<file path="src/rtl/knn_pkg.sv">
// ---------------------------------------------------------------------------
// knn_pkg
// Shared definitions for the KNN inference controller and its datapath.
//   - KNN_DEFAULT_W / KNN_DEFAULT_TYPE_W : default query and label widths,
//     shared with the distance unit, sorter and voter.
//   - knn_state_e : 3-bit controller state encoding.
//   - is_phase()  : true for the states guarded by the phase watchdog.
// ---------------------------------------------------------------------------
package knn_pkg;

  localparam int KNN_DEFAULT_W      = 8;
  localparam int KNN_DEFAULT_TYPE_W = 2;

  typedef enum logic [2:0] {
    ST_IDLE   = 3'd0,
    ST_DIST   = 3'd1,
    ST_SORT   = 3'd2,
    ST_INFER  = 3'd3,
    ST_RESULT = 3'd4,
    ST_ERROR  = 3'd5
  } knn_state_e;

  // The three datapath phases that wait on a completion pulse.
  function automatic logic is_phase(input knn_state_e s);
    return (s == ST_DIST) || (s == ST_SORT) || (s == ST_INFER);
  endfunction

endpackage

</file>
<file path="src/rtl/knn_phase_watchdog.sv">
// ---------------------------------------------------------------------------
// knn_phase_watchdog
// Cycle counter that bounds how long one datapath phase may take.
//   clk, rst : clock, synchronous active-high reset
//   clear    : restart the count at zero (asserted on the edge entering a phase)
//   enable   : count this cycle (high while inside a phase)
//   expired  : count has reached TIMEOUT-1 while enabled
// The count saturates at TIMEOUT-1 so it can never wrap back to a
// non-expired value if the owner lingers.
// ---------------------------------------------------------------------------
module knn_phase_watchdog #(
  parameter int TIMEOUT = 1024
) (
  input  logic clk,
  input  logic rst,
  input  logic clear,
  input  logic enable,
  output logic expired
);

  localparam int CNT_W = (TIMEOUT > 2) ? $clog2(TIMEOUT) : 1;
  localparam logic [CNT_W-1:0] LIMIT = CNT_W'(TIMEOUT - 1);

  logic [CNT_W-1:0] count;

  // NOTE: the reset is synchronous, so it sits inside the clocked branch and
  // the sensitivity list holds only the clock edge.
  always_ff @(posedge clk) begin
    if (rst || clear) begin
      count <= '0;
    end else if (enable && (count != LIMIT)) begin
      count <= count + 1'b1;
    end
  end

  assign expired = enable && (count == LIMIT);

endmodule

</file>
<file path="src/rtl/knn_controller.sv">
// ---------------------------------------------------------------------------
// knn_controller
// Sequences one KNN query through distance, sort and vote phases.
//   Parameters : N (training samples), W (query width), K (neighbours),
//                TYPE_W (label width), TIMEOUT (per-phase cycle limit, >= 2)
//   clk, rst   : clock, synchronous active-high reset
//   query_*    : query request handshake (ready only in IDLE)
//   dist_*     : start pulse, latched query and completion to distance unit
//   sort_start / valid_sort        : sorter start pulse and completion
//   infer_start / inference_done / inferred_type : voter start, done, label
//   result_*   : result handshake; value held until accepted
//   busy       : not IDLE;  error : in ERROR, cleared only by err_clr
//   query_count: completed queries, wraps at 2^16
// Start pulses are registered; result_valid, error, busy and query_ready are
// pure state decodes, so no input reaches an output combinationally.
// ---------------------------------------------------------------------------
module knn_controller
  import knn_pkg::*;
#(
  parameter int N       = 16,
  parameter int W       = KNN_DEFAULT_W,
  parameter int K       = 3,
  parameter int TYPE_W  = KNN_DEFAULT_TYPE_W,
  parameter int TIMEOUT = 1024
) (
  input  logic              clk,
  input  logic              rst,

  input  logic              query_valid,
  input  logic [W-1:0]      query_data,
  output logic              query_ready,

  output logic              dist_start,
  output logic [W-1:0]      dist_query,
  input  logic              dist_done,

  output logic              sort_start,
  input  logic              valid_sort,

  output logic              infer_start,
  input  logic              inference_done,
  input  logic [TYPE_W-1:0] inferred_type,

  output logic              result_valid,
  output logic [TYPE_W-1:0] result_type,
  input  logic              result_ready,

  output logic              busy,
  output logic              error,
  input  logic              err_clr,
  output logic [15:0]       query_count
);

  // Elaboration-time sanity checks on the configuration.
  if (TIMEOUT < 2) begin : g_bad_timeout
    $error("knn_controller: TIMEOUT must be at least 2");
  end
  if ((K < 1) || (K > N)) begin : g_bad_k
    $error("knn_controller: K must lie in 1..N");
  end

  knn_state_e state, state_next;

  logic dist_start_next;
  logic sort_start_next;
  logic infer_start_next;
  logic query_fire;
  logic result_fire;
  logic wd_clear;
  logic wd_enable;
  logic wd_expired;

  // -------------------------------------------------------------------------
  // Next-state and next-pulse logic
  // -------------------------------------------------------------------------
  // NOTE: every signal written here is given a default first; a path that
  // left one unassigned would infer a latch.
  always_comb begin
    state_next       = state;
    query_fire       = 1'b0;
    result_fire      = 1'b0;

    case (state)
      ST_IDLE: begin
        if (query_valid) begin
          query_fire = 1'b1;
          state_next = ST_DIST;
        end
      end
      // In each phase the completion pulse is tested before the watchdog so
      // a done arriving on the expiry cycle still completes normally.
      ST_DIST: begin
        if (dist_done)       state_next = ST_SORT;
        else if (wd_expired) state_next = ST_ERROR;
      end
      ST_SORT: begin
        if (valid_sort)      state_next = ST_INFER;
        else if (wd_expired) state_next = ST_ERROR;
      end
      ST_INFER: begin
        if (inference_done)  state_next = ST_RESULT;
        else if (wd_expired) state_next = ST_ERROR;
      end
      ST_RESULT: begin
        if (result_ready) begin
          result_fire = 1'b1;
          state_next  = ST_IDLE;
        end
      end
      ST_ERROR: begin
        if (err_clr) state_next = ST_IDLE;
      end
      default: state_next = ST_IDLE;
    endcase

    // A start pulse is due in the first cycle of its phase, i.e. on the edge
    // that moves the state into that phase.
    dist_start_next  = (state_next == ST_DIST)  && (state != ST_DIST);
    sort_start_next  = (state_next == ST_SORT)  && (state != ST_SORT);
    infer_start_next = (state_next == ST_INFER) && (state != ST_INFER);
  end

  assign wd_clear  = is_phase(state_next) && (state_next != state);
  assign wd_enable = is_phase(state);

  knn_phase_watchdog #(
    .TIMEOUT (TIMEOUT)
  ) u_watchdog (
    .clk     (clk),
    .rst     (rst),
    .clear   (wd_clear),
    .enable  (wd_enable),
    .expired (wd_expired)
  );

  // -------------------------------------------------------------------------
  // State and registered outputs
  // -------------------------------------------------------------------------
  // NOTE: clocked state uses non-blocking assignments so every register
  // samples pre-edge values regardless of statement order.
  always_ff @(posedge clk) begin
    if (rst) begin
      state       <= ST_IDLE;
      dist_start  <= 1'b0;
      sort_start  <= 1'b0;
      infer_start <= 1'b0;
      dist_query  <= '0;
      result_type <= '0;
      query_count <= '0;
    end else begin
      state       <= state_next;
      dist_start  <= dist_start_next;
      sort_start  <= sort_start_next;
      infer_start <= infer_start_next;

      if (query_fire) begin
        dist_query <= query_data;
      end
      // Captured only on the voter's own completion so the label stays
      // stable through the whole RESULT handshake.
      if ((state == ST_INFER) && inference_done) begin
        result_type <= inferred_type;
      end
      if (result_fire) begin
        query_count <= query_count + 16'd1;
      end
    end
  end

  assign query_ready  = (state == ST_IDLE);
  assign busy         = (state != ST_IDLE);
  assign result_valid = (state == ST_RESULT);
  assign error        = (state == ST_ERROR);

endmodule
</file>
<file path="config.mk">
export PLATFORM = asap7
export DESIGN_NAME = knn_controller
export DESIGN_NICKNAME = d
export VERILOG_FILES = /design/src/rtl/knn_pkg.sv /design/src/rtl/knn_phase_watchdog.sv /design/src/rtl/knn_controller.sv
export SDC_FILE = /design/constraint.sdc
export NUM_CORES = 1
export LEC_CHECK = 0
export BUFFER_PORTS_ARGS = -buffer_cell BUFx2_ASAP7_75t_R
export CAP_MARGIN = 20
export CORE_MARGIN = 1
export CORE_UTILIZATION = 49
export CORNER = TC
export DETAILED_ROUTE_END_ITERATION = 6
export HOLD_SLACK_MARGIN = 5.0
export PLACE_DENSITY = 0.77
export REMOVE_ABC_BUFFERS = 1
export SKIP_LAST_GASP = 1
export SYNTH_ARGS = -nofsm -noshare
export SYNTH_HDL_FRONTEND = slang
export SYNTH_SLANG_ARGS = --single-unit
</file>
<file path="constraint.sdc">
# times in ps, capacitances in fF
create_clock -name clk -period 320 [get_ports clk]
set_input_delay 64 -clock clk [delete_from_list [all_inputs] [get_ports clk]]
set_output_delay 64 -clock clk [all_outputs]
set_load 0.5 [all_outputs]
</file>
# Yosys cells after proc, flatten, opt, wreduce, memory -nomap -nowiden
# Cells that the tools add are included.
dict set report totals {
  ff_bits 42
  input_bits 18
  out_inout_bits 33
  word_cells 50
}
dict set report op_classes {
  n_addsub 2
  n_eq_ne 14
  muxes 12
  n_reduce_logical 14
}
# cell n
set op_table {}
lappend op_table {{$mux W3} 7}
lappend op_table {{$pmux W3 S6} 1}
lappend op_table {{$add A16 B1 Y16 const B} 1}
lappend op_table {{$eq A3 B2 Y1 const B} 4}
lappend op_table {{$add A10 B1 Y10 const B} 1}
lappend op_table {{$eq A10 B10 Y1 const B} 1}
lappend op_table {{$ne A10 B10 Y1 const B} 1}
lappend op_table {{$logic_and A1 B1 Y1} 7}
lappend op_table {{$eq A3 B1 Y1 const B} 2}
lappend op_table {{$eq A3 B3 Y1 const B} 2}
lappend op_table {{$ne A3 B2 Y1 const B} 2}
lappend op_table {{$logic_or A1 B1 Y1} 5}
lappend op_table {{$mux W1} 4}
lappend op_table {{$logic_not A3 Y1} 1}
lappend op_table {{$ne A3 B1 Y1 const B} 1}
lappend op_table {{$ne A3 B3 Y1} 1}
lappend op_table {{$reduce_bool A3 Y1} 1}

# Logic depth before layout (Yosys ltp)
# Gate-level depths: netlist (run 1).
dict set report logic_depth {
  ltp_word 12
  depth_mapped 9
  ltp_nobuf 6
}

# Modules after synthesis
# Synthesis (run 1) repeated with hierarchy kept, for this count alone.
dict set report unflattened {
  hier_cells 243
  area_unflattened_um2 30.166
}
# mod instances cells_per_inst area_each_um2 seq_area_each_um2
set modules_own_cells {}
lappend modules_own_cells {knn_controller 1 186 22.905 9.331}
lappend modules_own_cells {knn_phase_watchdog 1 57 7.261 2.916}

# Worst setup path after synthesis (run 1)
# Ideal clock, no wire load.
dict set report synth_timing {
  path_kind {reg2reg}
  startpoint {register u_watchdog.count[1]}
  endpoint {register u_watchdog.count[2]}
  setup_time_ps 20.5
  arrival_ps 312.7
  required_ps 299.5
  slack_ps -13.1
  stages_incl_launch_ff 8
  n_path_buf 1
  synth_period_minus_slack_ps 333.1
  cell_sequence {DFFHQNx1 > OR5x1 > OR5x1 > AO32x1 > NAND2x1 > AO221x1 > BUFx6f > AND4x2}
}
dict set report synth_between {
  elab_chain_cells 10
  word_cells_on_any_way 18
  cone_classes {add/sub (1); eq/ne (6); mux (5); reduce/logical (6)}
}
# item line_no
set synth_lines {}
lappend synth_lines {{from (decl)} knn_phase_watchdog.sv:24} ;# logic [CNT_W-1:0] count;
lappend synth_lines {{from (signal assigned)} knn_phase_watchdog.sv:32} ;# count <= count + 1'b1;
lappend synth_lines {{$eq A10 B10 Y1} knn_phase_watchdog.sv:36} ;# assign expired = enable && (count == LIMIT);
lappend synth_lines {{$logic_and A1 B1 Y1} knn_phase_watchdog.sv:36}
lappend synth_lines {{$mux W3} {knn_controller.sv:94, knn_controller.sv:98, knn_controller.sv:102}}
lappend synth_lines {{$mux W3, on equally long branches} {knn_controller.sv:101, knn_controller.sv:93, knn_controller.sv:97}}
lappend synth_lines {{$pmux W3 S6} knn_controller.sv:83} ;# case (state)
lappend synth_lines {{$eq A3 B1 Y1 or $eq A3 B2 Y1 (tied branches)} knn_pkg.sv:25} ;# return (s == ST_DIST) || (s == ST_SORT) || (s == ST_INFER);
lappend synth_lines {{$logic_or A1 B1 Y1 (2 in a row)} knn_pkg.sv:25}
lappend synth_lines {{$logic_and A1 B1 Y1} knn_controller.sv:123} ;# assign wd_clear = is_phase(state_next) && (state_next != state);
lappend synth_lines {{$logic_or A1 B1 Y1} knn_phase_watchdog.sv:29} ;# if (rst || clear) begin
# Several ways; a longest one is shown, not always the timed one.
# A chain may end at the register's enable or synchronous reset.

# Final worst setup path (run 1)
dict set report layout_timing {
  startpoint {register u_watchdog.count[4]}
  endpoint {register u_watchdog.count[7]}
}
# The elaborated chain is that of the path after synthesis.

==> flow_metrics.tcl, run 1 <==
set metrics [dict create \
    p_sw_share_pct 27.3 \
    grt_max_degree 27 \
    p_per_area_mw_per_mm2 8410 \
    final_common_cell "BUFx2" \
    vias 2368 \
    routed-wl-m3_um 250 \
    ir_drop_v 0.00216 \
    clock_skew_ps 5.77 \
    die_y_um 9.75 \
    critPathLaunchType "register" \
    hold_violations 0 \
    cp_max_fo 5 \
    drv_cap 0 \
    multiInputGateArea_sq_um 14.7 \
    utilization_pct 64.9 \
    insertion_delay_ps 56 \
    grt_usage_pct 7.20 \
    async_flop_share_pct 0 \
    die_area_sq_um 95.1 \
    routed_wl_um 559 \
    setup_viol_count_final 0 \
    power_leakage_nw 38.2 \
    seqCellArea_sq_um 12.2 \
    n_antenna_cell 0 \
    ant_nets 0 \
    cts_max_path_buffers 2 \
    cts-root-buf "BUFx2" \
    tightest_slew_ps 63.8 \
    dp_hpwl_um 428 \
    core_area_sq_um 58.4 \
    total_power_mw 0.318 \
    htree_levels 2 \
    area.growth.synth_to_final_pct 28.6 \
    rows 28 \
    port_buffers 50 \
    globalRoute.totalOverflow 0 \
    grt_pass1_vias 2140 \
    syn_inst 231 \
    p_sw_mw 0.0868 \
    status "finished clean" \
    path_clk_slew_ps 38 \
    m2_length_um 237 \
    cts_sinks 42 \
    drt-initial-drc-count 52 \
    rsz0062_at_grt "yes" \
    final_cell_area_sq_um 37.9 \
    crit_type "register to register" \
    ys_types 26 \
    hold_path_class "primary input to register" \
    p_int_mw 0.232 \
    pwr-share-seq_pct 51.9 \
    drc 0 \
    fmax_ghz 3.14 \
    placed_area_sq_um 36.6 \
    ys.flop_type "DFFHQNx1" \
    start_util_pct 50.4 \
    cts_tree "done" \
    fill_cells 330 \
    io_pins 51 \
    drive_gt1_share_pct 46.2 \
    die_x_um 9.75 \
    max-slew-margin-rel_pct 80.1 \
    final_cell_mix "BUFx2 (56), DFFHQNx1 (42), INVx1 (39)" \
    setup_tns_ps 0 \
    fin_crit_sh_pct 99.4 \
    synth_seq_area_share_pct 41.6 \
    layout.nets 331 \
    p_comb_share_pct 21.2 \
    dr_wl_m4_um 44 \
    cts_buffers 5 \
    required_ps 375 \
    vias_per_cell 6.40 \
    synth_seq_cells 42 \
    pwr-share-clk_pct 27.0 \
    gp_congestion 0.525 \
    period_needed_ps 318 \
    dr.pass1.iters 4 \
    yosys_warnings 1 \
    syn_area_per_cell_sq_um 0.127 \
    netlist_area_sq_um 29.4 \
    worst_ep_arrival_time_ps 373 \
    slew_viol_final 0 \
    grt_pass1_wl_um 901 \
    avgRoutedWirePerCell_um 1.51 \
    crit_path_end_kind "register" \
]
-- layer usage --
metal / track usage, % / up-vias / part of all wire (%)
M1: - / 958 / -
M2: 16.2 / 1250 / 42
M3: 13.3 / 129 / 45
M4: 2.61 / 31 / 7.9
M5: 3.08 / 0 / 4.8
M6: 0 / 0 / 0
M7: 0 / - / 0
-- flip-flops by register name (all words and copies together) (netlist names) --
| signal | count |
|---|---|
| dist_query | 8 |
| dist_start | 1 |
| infer_start | 1 |
| query_count | 16 |
| result_type | 2 |
| sort_start | 1 |
| state | 3 |
| u_watchdog.count | 10 |
-- timing repair --
item / CTS / global route
pin swaps: 1 / 4
gates resized for setup: 1 / 0
setup buffers: 0 / 4
endpoints found under the setup margin: 10 / 12
hold buffers: 0 / 0
gates cloned: 1 / 0
-- worst max-delay path, cell delays in order (launching register included) --
cell,delay (ps)
DFFHQNx1,60
OR5x1,55
OR5x1,55
AO32x1,39
OA211x2,43
AO221x2,44
AND4x2,22
-- final timing paths --
| kind | from | cells after the start | slack (ps) | end |
|---|---|---|---|---|
| hold / removal | rst | 2 | 15 | state[1]$_SDFF_PP0_ |
| hold reg to reg | query_count[14]$_SDFFE_PP0P_ | 2 | 66 | query_count[14]$_SDFFE_PP0P_ |
| setup reg to reg | u_watchdog.count[4]$_SDFFE_PP0P_ | 6 | 2 | u_watchdog.count[7]$_SDFFE_PP0P_ |
| setup / recovery | u_watchdog.count[4]$_SDFFE_PP0P_ | 6 | 2 | u_watchdog.count[7]$_SDFFE_PP0P_ |
-- cell families after synthesis --
kind of cell,after synthesis,synth area share (%)
xor gates and xnor gates,11,5.99
AOI/OAI and AO/OA,44,16.2
and+or+nand+nor,83,27.1
DFF,42,41.6
buffers and inverters,51,9.06
-- synth_stat cells (all sizes together), types with 6 or more instances --
master,count,area share (%)
AND2,12,3.6
AND3,18,5.6
AND4,6,2.3
AO21,13,3.9
BUF,12,3.3
DFFHQN,42,42
INV,39,5.8
NAND2,14,4.2
OA211,14,5.5
OAI21,11,4.4
OR3,6,1.8
OR4,12,4.2
OR5,7,2.8
XNOR2,8,4.4
-- power groups by stage --
stage	clock network [mW]	logic, mW	registers (mW)
global placement	0	0.0622	0.173
CTS	0.0870	0.0643	0.166
global route	0.0923	0.0702	0.165
detailed placement	0	0.0627	0.173
floorplan	0	0.0364	0.175
finish	0.0859	0.0674	0.165
-- stage by stage --
step	cells	hold slack [ps]	worst slack, ps
after floorplan	219	58.7	-44.7
after global placement	357	68.8	-7.59
after detailed placement	357	68.3	-10.4
after CTS	366	13.9	1.79
after global routing	370	12.5	-3.49
final	370	14.8	2.00
-- area by class of cell --
class                      instances  share of cell area [%]
sequential                        42                    32.3
timing repair buffer              86                    18.1
clock inverter                     1                   0.270
inverter                          39                    4.51
tap                               56                    4.31
multi-input combinational        139                    38.8
clock buffer                       7                    1.69
Power figures use the tool's default switching activity.
==> run 2: changes to the inputs <==
CORE_UTILIZATION = 55   (was 49)
PLACE_DENSITY = 0.81   (was 0.77)
SYNTH_HIERARCHICAL = 1   (was not set)
SYNTH_MINIMUM_KEEP_SIZE = 0   (was not set)
clock period = 300 ps   (was 320 ps; I/O delays follow)
==> run 2 against run 1 <==
Against the previous run: the flow now finishes with violations (setup timing); sequential share of layout area increased by 0.062 points; die area decreased by 7.0%; maximum frequency decreased by 21%; cell area decreased by 0.19%; sequential power increased by 5%; register-to-register slack got worse by 110 ps; final cell count increased by 0.54%; clock skew decreased by 1.2 ps; global-route usage increased by 0.68 points; non-clock buffer count decreased by 7; first-iteration DRC count decreased by 25%; hold slack improved by 0.73 ps; critical endpoint is now u_watchdog/count[4]$_SDFFE_PP0P_; largest power group unchanged.
==> flow_metrics.tcl, run 2 <==
set metrics [dict create \
    synthXorXnorAreaFrac_pct 3.82 \
    placed_area_sq_um 36.7 \
    pwr-share-seq_pct 53.9 \
    r2r-start "state[0]$_SDFF_PP0_" \
    slew_viol_final 0 \
    insertion_delay_ps 54 \
    cts_buffers 5 \
    yosysTopAreaCell "DFFHQNx1" \
    dr_wl_m4_um 57 \
    rsz0062_at_grt "yes" \
    core_area_sq_um 53.5 \
    tightest_slew_ps 72.0 \
    cts_tree "done" \
    hold_violations 0 \
    largest_reg_flops 16 \
    grt_pass1_vias 2192 \
    synth_seq_area_share_pct 40.6 \
    power_leakage_nw 37.1 \
    yosys.area_share.simple_pct 26.1 \
    yosysMostFrequentCell "INVx1" \
    setup_slack_ps -104 \
    start_util_pct 56.3 \
    top_register "query_count" \
    netlist_area_sq_um 30.2 \
    top_regs "query_count: 16 flops, u_watchdog/count: 10 flops, dist_query: 8 flops" \
    required_ps 343 \
    vias 2336 \
    final_common_cell "BUFx2" \
    synth_compound_area_share_pct 19.5 \
    m2_length_um 221 \
    dp_hpwl_um 426 \
    synth_top_cell_area_share_pct 40.6 \
    yosys_warnings 33 \
    grt_max_degree 32 \
    drc 0 \
    r2r_setup_slack_ps -104 \
    cp_max_fo 7 \
    setup_viol_count_final 15 \
    io_pins 51 \
    ys_top_cells_by_area "DFFHQNx1 (41%), INVx1 (6.5%), OA211x2 (6.2%), AO21x1 (4.9%), OR4x1 (4.4%)" \
    synth_seq_cells 42 \
    fin_crit_sh_pct 135 \
    p_sw_mw 0.0808 \
    drive_gt1_share_pct 43.7 \
    violations "setup timing" \
    worst_ep_arrival_time_ps 447 \
    hold_path_class "primary input to register" \
    ant_nets 0 \
    cts-root-buf "BUFx2" \
    final_cell_area_sq_um 37.8 \
    port_buffers 50 \
    synth_commonest_cells "INVx1 (45), DFFHQNx1 (42), AO21x1 (17)" \
    final_cell_mix "BUFx2 (56), INVx1 (42), DFFHQNx1 (42)" \
    async_flop_share_pct 0 \
    crit_type "register to register" \
    drt-initial-drc-count 39 \
    path_clk_slew_ps 36 \
    routed_wl_um 549 \
    p_sw_share_pct 25.0 \
    grt_pass1_wl_um 917 \
    syn_area_per_cell_sq_um 0.124 \
    htree_levels 2 \
    synth_comb_area_leader "simple AND/OR/NAND/NOR gates" \
    die_y_um 9.41 \
    grt_usage_pct 7.88 \
    drv_cap 0 \
    n_antenna_cell 0 \
    routed-wl-m3_um 254 \
    syn_inst 243 \
    hp-start "rst" \
    period_needed_ps 404 \
    status "complete, but fails checks" \
    cts_sinks 42 \
    avgRoutedWirePerCell_um 1.48 \
    max-slew-margin-rel_pct 77.5 \
    cts_max_path_buffers 2 \
    vias_per_cell 6.28 \
    layout.nets 335 \
    routed.top_layer "M5" \
    rr_worst_depth 14 \
    crit_path_end_kind "register" \
    die_area_sq_um 88.5 \
    area.growth.synth_to_final_pct 25.3 \
    synth_fa_ha_area_share_pct 0 \
    p_int_mw 0.243 \
    globalRoute.totalOverflow 0 \
    rows 27 \
    critPathLaunchType "register" \
    p_per_area_mw_per_mm2 8560 \
    p_comb_share_pct 17.5 \
    dr.pass1.iters 3 \
    setup_tns_ps -1042 \
    ys.flop_type "DFFHQNx1" \
    whs_path_depth 2 \
    ys_types 27 \
    pwr-share-clk_pct 28.6 \
    gp_congestion 0.514 \
    hold_end "state[2]$_SDFF_PP0_" \
    regToRegEndpoint "u_watchdog/count[4]$_SDFFE_PP0P_" \
    clock_skew_ps 4.53 \
    ir_drop_v 0.00240 \
    fill_cells 294 \
    die_x_um 9.41 \
    fmax_ghz 2.48 \
]
[run 2: cell count changes in the layout (fill, tap and decap cells not counted), moves of 3 or more]
cell and delta:
BUFx3 -6, AND4x2 -5, OR3x1 +5, AO21x1 +4, OA21x2 +4, OR5x1 -4, INVx1 +3, INVx2 +3
NAND2x1 -3, NOR2x1 +3, XNOR2x2 -3, XOR2x2 -3
[run 2: metrics by stage]
step / util, % / worst slack (ps) / hold WS, ps / instances / power (mW)
2_1_floorplan: - / -173 / 57.4 / 231 / 0.216
3_3_place_gp: 68.6 / -108 / 69.2 / 362 / 0.236
3_5_place_dp: 68.6 / -114 / 70.0 / 362 / 0.237
4_1_cts: 70.4 / -107 / 14.4 / 371 / 0.324
5_1_grt: 70.6 / -114 / 11.2 / 372 / 0.332
6_report: 70.6 / -104 / 15.5 / 372 / 0.323
[run 2: area by class of cell]
cell class                 count  area (sq um)  share of cell area (%)
multi-input combinational    144          15.0                    39.7
sequential                    42          12.2                    32.4
timing repair buffer          79          6.18                    16.4
inverter                      45          2.01                    5.32
tap                           54          1.57                    4.17
clock buffer                   8         0.758                    2.01
[run 2: worst max-delay path, stage by stage (launching register included)]
cell and delay [ps]:
DFFHQNx1 67, NAND2x2 20, AND2x4 22, INVx2 7
OR4x1 36, OR3x1 35, NOR2x1 18, INVx2 13
AO21x1 22, AO221x1 34, AND3x1 22, OA221x2 27
NOR2x1 16, BUFx3 26, OA211x2 28
[run 2: worst max path at each step]
stage / endpoint / from / slack, ps
floorplan: u_watchdog/count[1]$_SDFFE_PP0P_ / state[0]$_SDFF_PP0_ / -173
global placement: u_watchdog/count[1]$_SDFFE_PP0P_ / state[0]$_SDFF_PP0_ / -108
detailed placement: u_watchdog/count[1]$_SDFFE_PP0P_ / state[0]$_SDFF_PP0_ / -114
CTS: u_watchdog/count[4]$_SDFFE_PP0P_ / state[1]$_SDFF_PP0_ / -107
global route: u_watchdog/count[4]$_SDFFE_PP0P_ / state[0]$_SDFF_PP0_ / -114
finish: u_watchdog/count[4]$_SDFFE_PP0P_ / state[0]$_SDFF_PP0_ / -104
[run 2: kinds of logic after synthesis]
kind of cell | Yosys count
AOI/OAI and AO/OA | 53
xor gates and xnor gates | 7
buffers and inverters | 57
DFF | 42
and+or+nand+nor | 84
[run 2: layer usage]
metal  vias up  track usage (%)
M6           0                0
M1         964                -
M5           0             2.14
M3         126             15.4
M4          23             3.07
M7           -                0
M2        1223             17.8
[run 2: what timing repair did]
item                                    CTS  global route
hold buffers                              0             0
setup buffers                             1             1
gates resized for setup                   5             1
endpoints found under the setup margin   14            16
pin swaps                                11             3
[run 2: power by group through the flow]
stage	logic [mW]	clock network, mW	registers (mW)
2_1_floorplan	0.0319	0	0.184
3_3_place_gp	0.0547	0	0.182
3_5_place_dp	0.0551	0	0.182
4_1_cts	0.0568	0.0934	0.174
5_1_grt	0.0595	0.0976	0.174
6_report	0.0567	0.0924	0.174
==> run 3: changes to the inputs <==
CORE_ASPECT_RATIO = 1.75   (was not set)
MAX_ROUTING_LAYER = M5   (was not set)
==> run 3 against run 2 <==
Against the previous run: the run still ends with setup timing unresolved; wire length is 3.8% higher; register-to-register slack about the same; final cell count grew 4.8%; critical path type unchanged; critical endpoint is now u_watchdog/count[7]$_SDFFE_PP0P_.
==> flow_metrics.tcl, run 3 (synthesis results as in run 2) <==
set metrics [dict create \
    instances_no_fill 390 \
    rows 35 \
    die_x_um 7.60 \
    power_leakage_nw 37.8 \
    die_area_sq_um 89.6 \
    r2r-start "state[1]$_SDFF_PP0_" \
    max-slew-margin-rel_pct 77.0 \
    rsz0062_at_grt "yes" \
    rr_worst_depth 14 \
    drt-initial-drc-count 34 \
    hold_path_class "primary input to register" \
    worst_ep_arrival_time_ps 447 \
    fmax_ghz 2.48 \
    dp.cells 380 \
    crit_path_end_kind "register" \
    status "complete, but fails checks" \
    port_buffers 50 \
    core_area_sq_um 52.6 \
    crit_chain "NAND2x2 > AND2x4 > INVx2 > OR4x1 > OR3x1 > NOR2x1 > INVx2 > AO21x1 > AO221x1 > AND3x1 > OA221x2 > NOR2x1 > BUFx3 > AND3x2" \
    r2r_setup_slack_ps -103 \
    path_clk_slew_ps 40 \
    io_pins 51 \
    clock_skew_ps 5.86 \
    die_y_um 11.8 \
    routed_wl_um 570 \
    fin_hold_ws_ps 13.5 \
    multiInputGateArea_sq_um 15.0 \
    total_power_mw 0.332 \
    final_cell_mix "BUFx2 (55), INVx1 (42), DFFHQNx1 (42)" \
    m2_length_um 172 \
    seqCellArea_sq_um 12.2 \
    vias_per_cell 5.92 \
    cp_max_fo 7 \
    cts_buffers 5 \
    insertion_delay_ps 55 \
    dr_wl_m4_um 42 \
    cts_sinks 42 \
    top_regs "query_count: 16 flops, u_watchdog/count: 10 flops, dist_query: 8 flops" \
    cts-root-buf "BUFx2" \
    grt_usage_pct 10.3 \
    hold_end "state[2]$_SDFF_PP0_" \
    htree_levels 2 \
    crit_slowest_cell "DFFHQNx1" \
    setup_tns_ps -1055 \
    vias 2308 \
    setup_slack_ps -103 \
    routed-wl-m3_um 322 \
    final_common_cell "BUFx2" \
    grt_max_degree 22 \
    globalRoute.totalOverflow 0 \
    utilization_pct 73.4 \
    required_ps 344 \
    layout.nets 337 \
    cts_max_path_buffers 2 \
    area.growth.synth_to_final_pct 27.9 \
    dp_slack_ps -109 \
    final_cell_area_sq_um 38.6 \
    dr.pass1.iters 3 \
    drv_cap 0 \
    grt_pass1_wl_um 935 \
    largest_reg_flops 16 \
    setup_viol_count_final 14 \
    gp_congestion 0.582 \
    start_util_pct 57.4 \
    regToRegEndpoint "u_watchdog/count[7]$_SDFFE_PP0P_" \
    slew_viol_final 0 \
    grt_pass1_vias 2300 \
    whs_path_depth 2 \
    drive_gt1_share_pct 44.1 \
    p_per_area_mw_per_mm2 8610 \
    period_needed_ps 403 \
    fill_cells 290 \
    cp_slowest_stage_delay_ps 68 \
    ant_nets 0 \
    cts_tree "done" \
    crit_type "register to register" \
    drc 0 \
    hp-start "rst" \
    tightest_slew_ps 73.5 \
    critPathLaunchType "register" \
    violations "setup timing" \
    dp_hpwl_um 466 \
    top_register "query_count" \
    hold_violations 0 \
    n_antenna_cell 0 \
    avgRoutedWirePerCell_um 1.46 \
    ir_drop_v 0.00652 \
    fin_crit_sh_pct 134 \
    placed_area_sq_um 37.4 \
]
-- run 3: how the worst max path moves through the flow --
stage	start	end	slack, ps	cells past startpoint
2_1_floorplan	state[0]$_SDFF_PP0_	u_watchdog/count[1]$_SDFFE_PP0P_	-173	15
3_3_place_gp	state[0]$_SDFF_PP0_	u_watchdog/count[1]$_SDFFE_PP0P_	-103	15
3_5_place_dp	state[0]$_SDFF_PP0_	u_watchdog/count[1]$_SDFFE_PP0P_	-109	15
4_1_cts	state[1]$_SDFF_PP0_	u_watchdog/count[7]$_SDFFE_PP0P_	-105	14
5_1_grt	state[1]$_SDFF_PP0_	u_watchdog/count[7]$_SDFFE_PP0P_	-115	14
6_report	state[1]$_SDFF_PP0_	u_watchdog/count[7]$_SDFFE_PP0P_	-103	14
-- run 3: cell type report --
cell class / instances / area share [%]
Multi-Input combinational cell: 144 / 38.9
Sequential cell: 42 / 31.7
Timing Repair Buffer: 81 / 16.6
Tap cell: 70 / 5.29
Inverter: 45 / 5.22
Clock buffer: 7 / 2.00
Clock inverter: 1 / 0.189
-- run 3: report_power, final --
| group | internal, mW | total, mW | switching (mW) |
|---|---|---|---|
| clock network | 0.0462 | 0.0997 | 0.0535 |
| logic | 0.0312 | 0.0583 | 0.0271 |
| registers | 0.172 | 0.174 | 0.00231 |
| total | 0.249 | 0.332 | 0.0829 |
-- run 3: critical path: cells and delay by family, from the launching register on --
kind / cells / cell delay [ps]
flip-flops: 1 / 68
buffers and inverters: 3 / 45
AO/OA/AOI/OAI: 3 / 85
AND/OR/NAND/NOR: 8 / 193
-- run 3: routing by layer --
| metal | track usage [%] | share of wire (%) |
|---|---|---|
| M3 | 19.6 | 56 |
| M6 | - | 0 |
| M7 | - | 0 |
| M4 | 2.61 | 7.4 |
| M2 | 12.7 | 30 |
| M5 | 3.04 | 5.6 |
-- run 3: repair_timing --
action / in CTS / in global routing
setup buffers: 2 / 0
setup endpoints to repair: 15 / 20
gates resized for setup: 5 / 1
hold buffers: 0 / 0
cloned: 0 / 0
pin swaps: 8 / 6
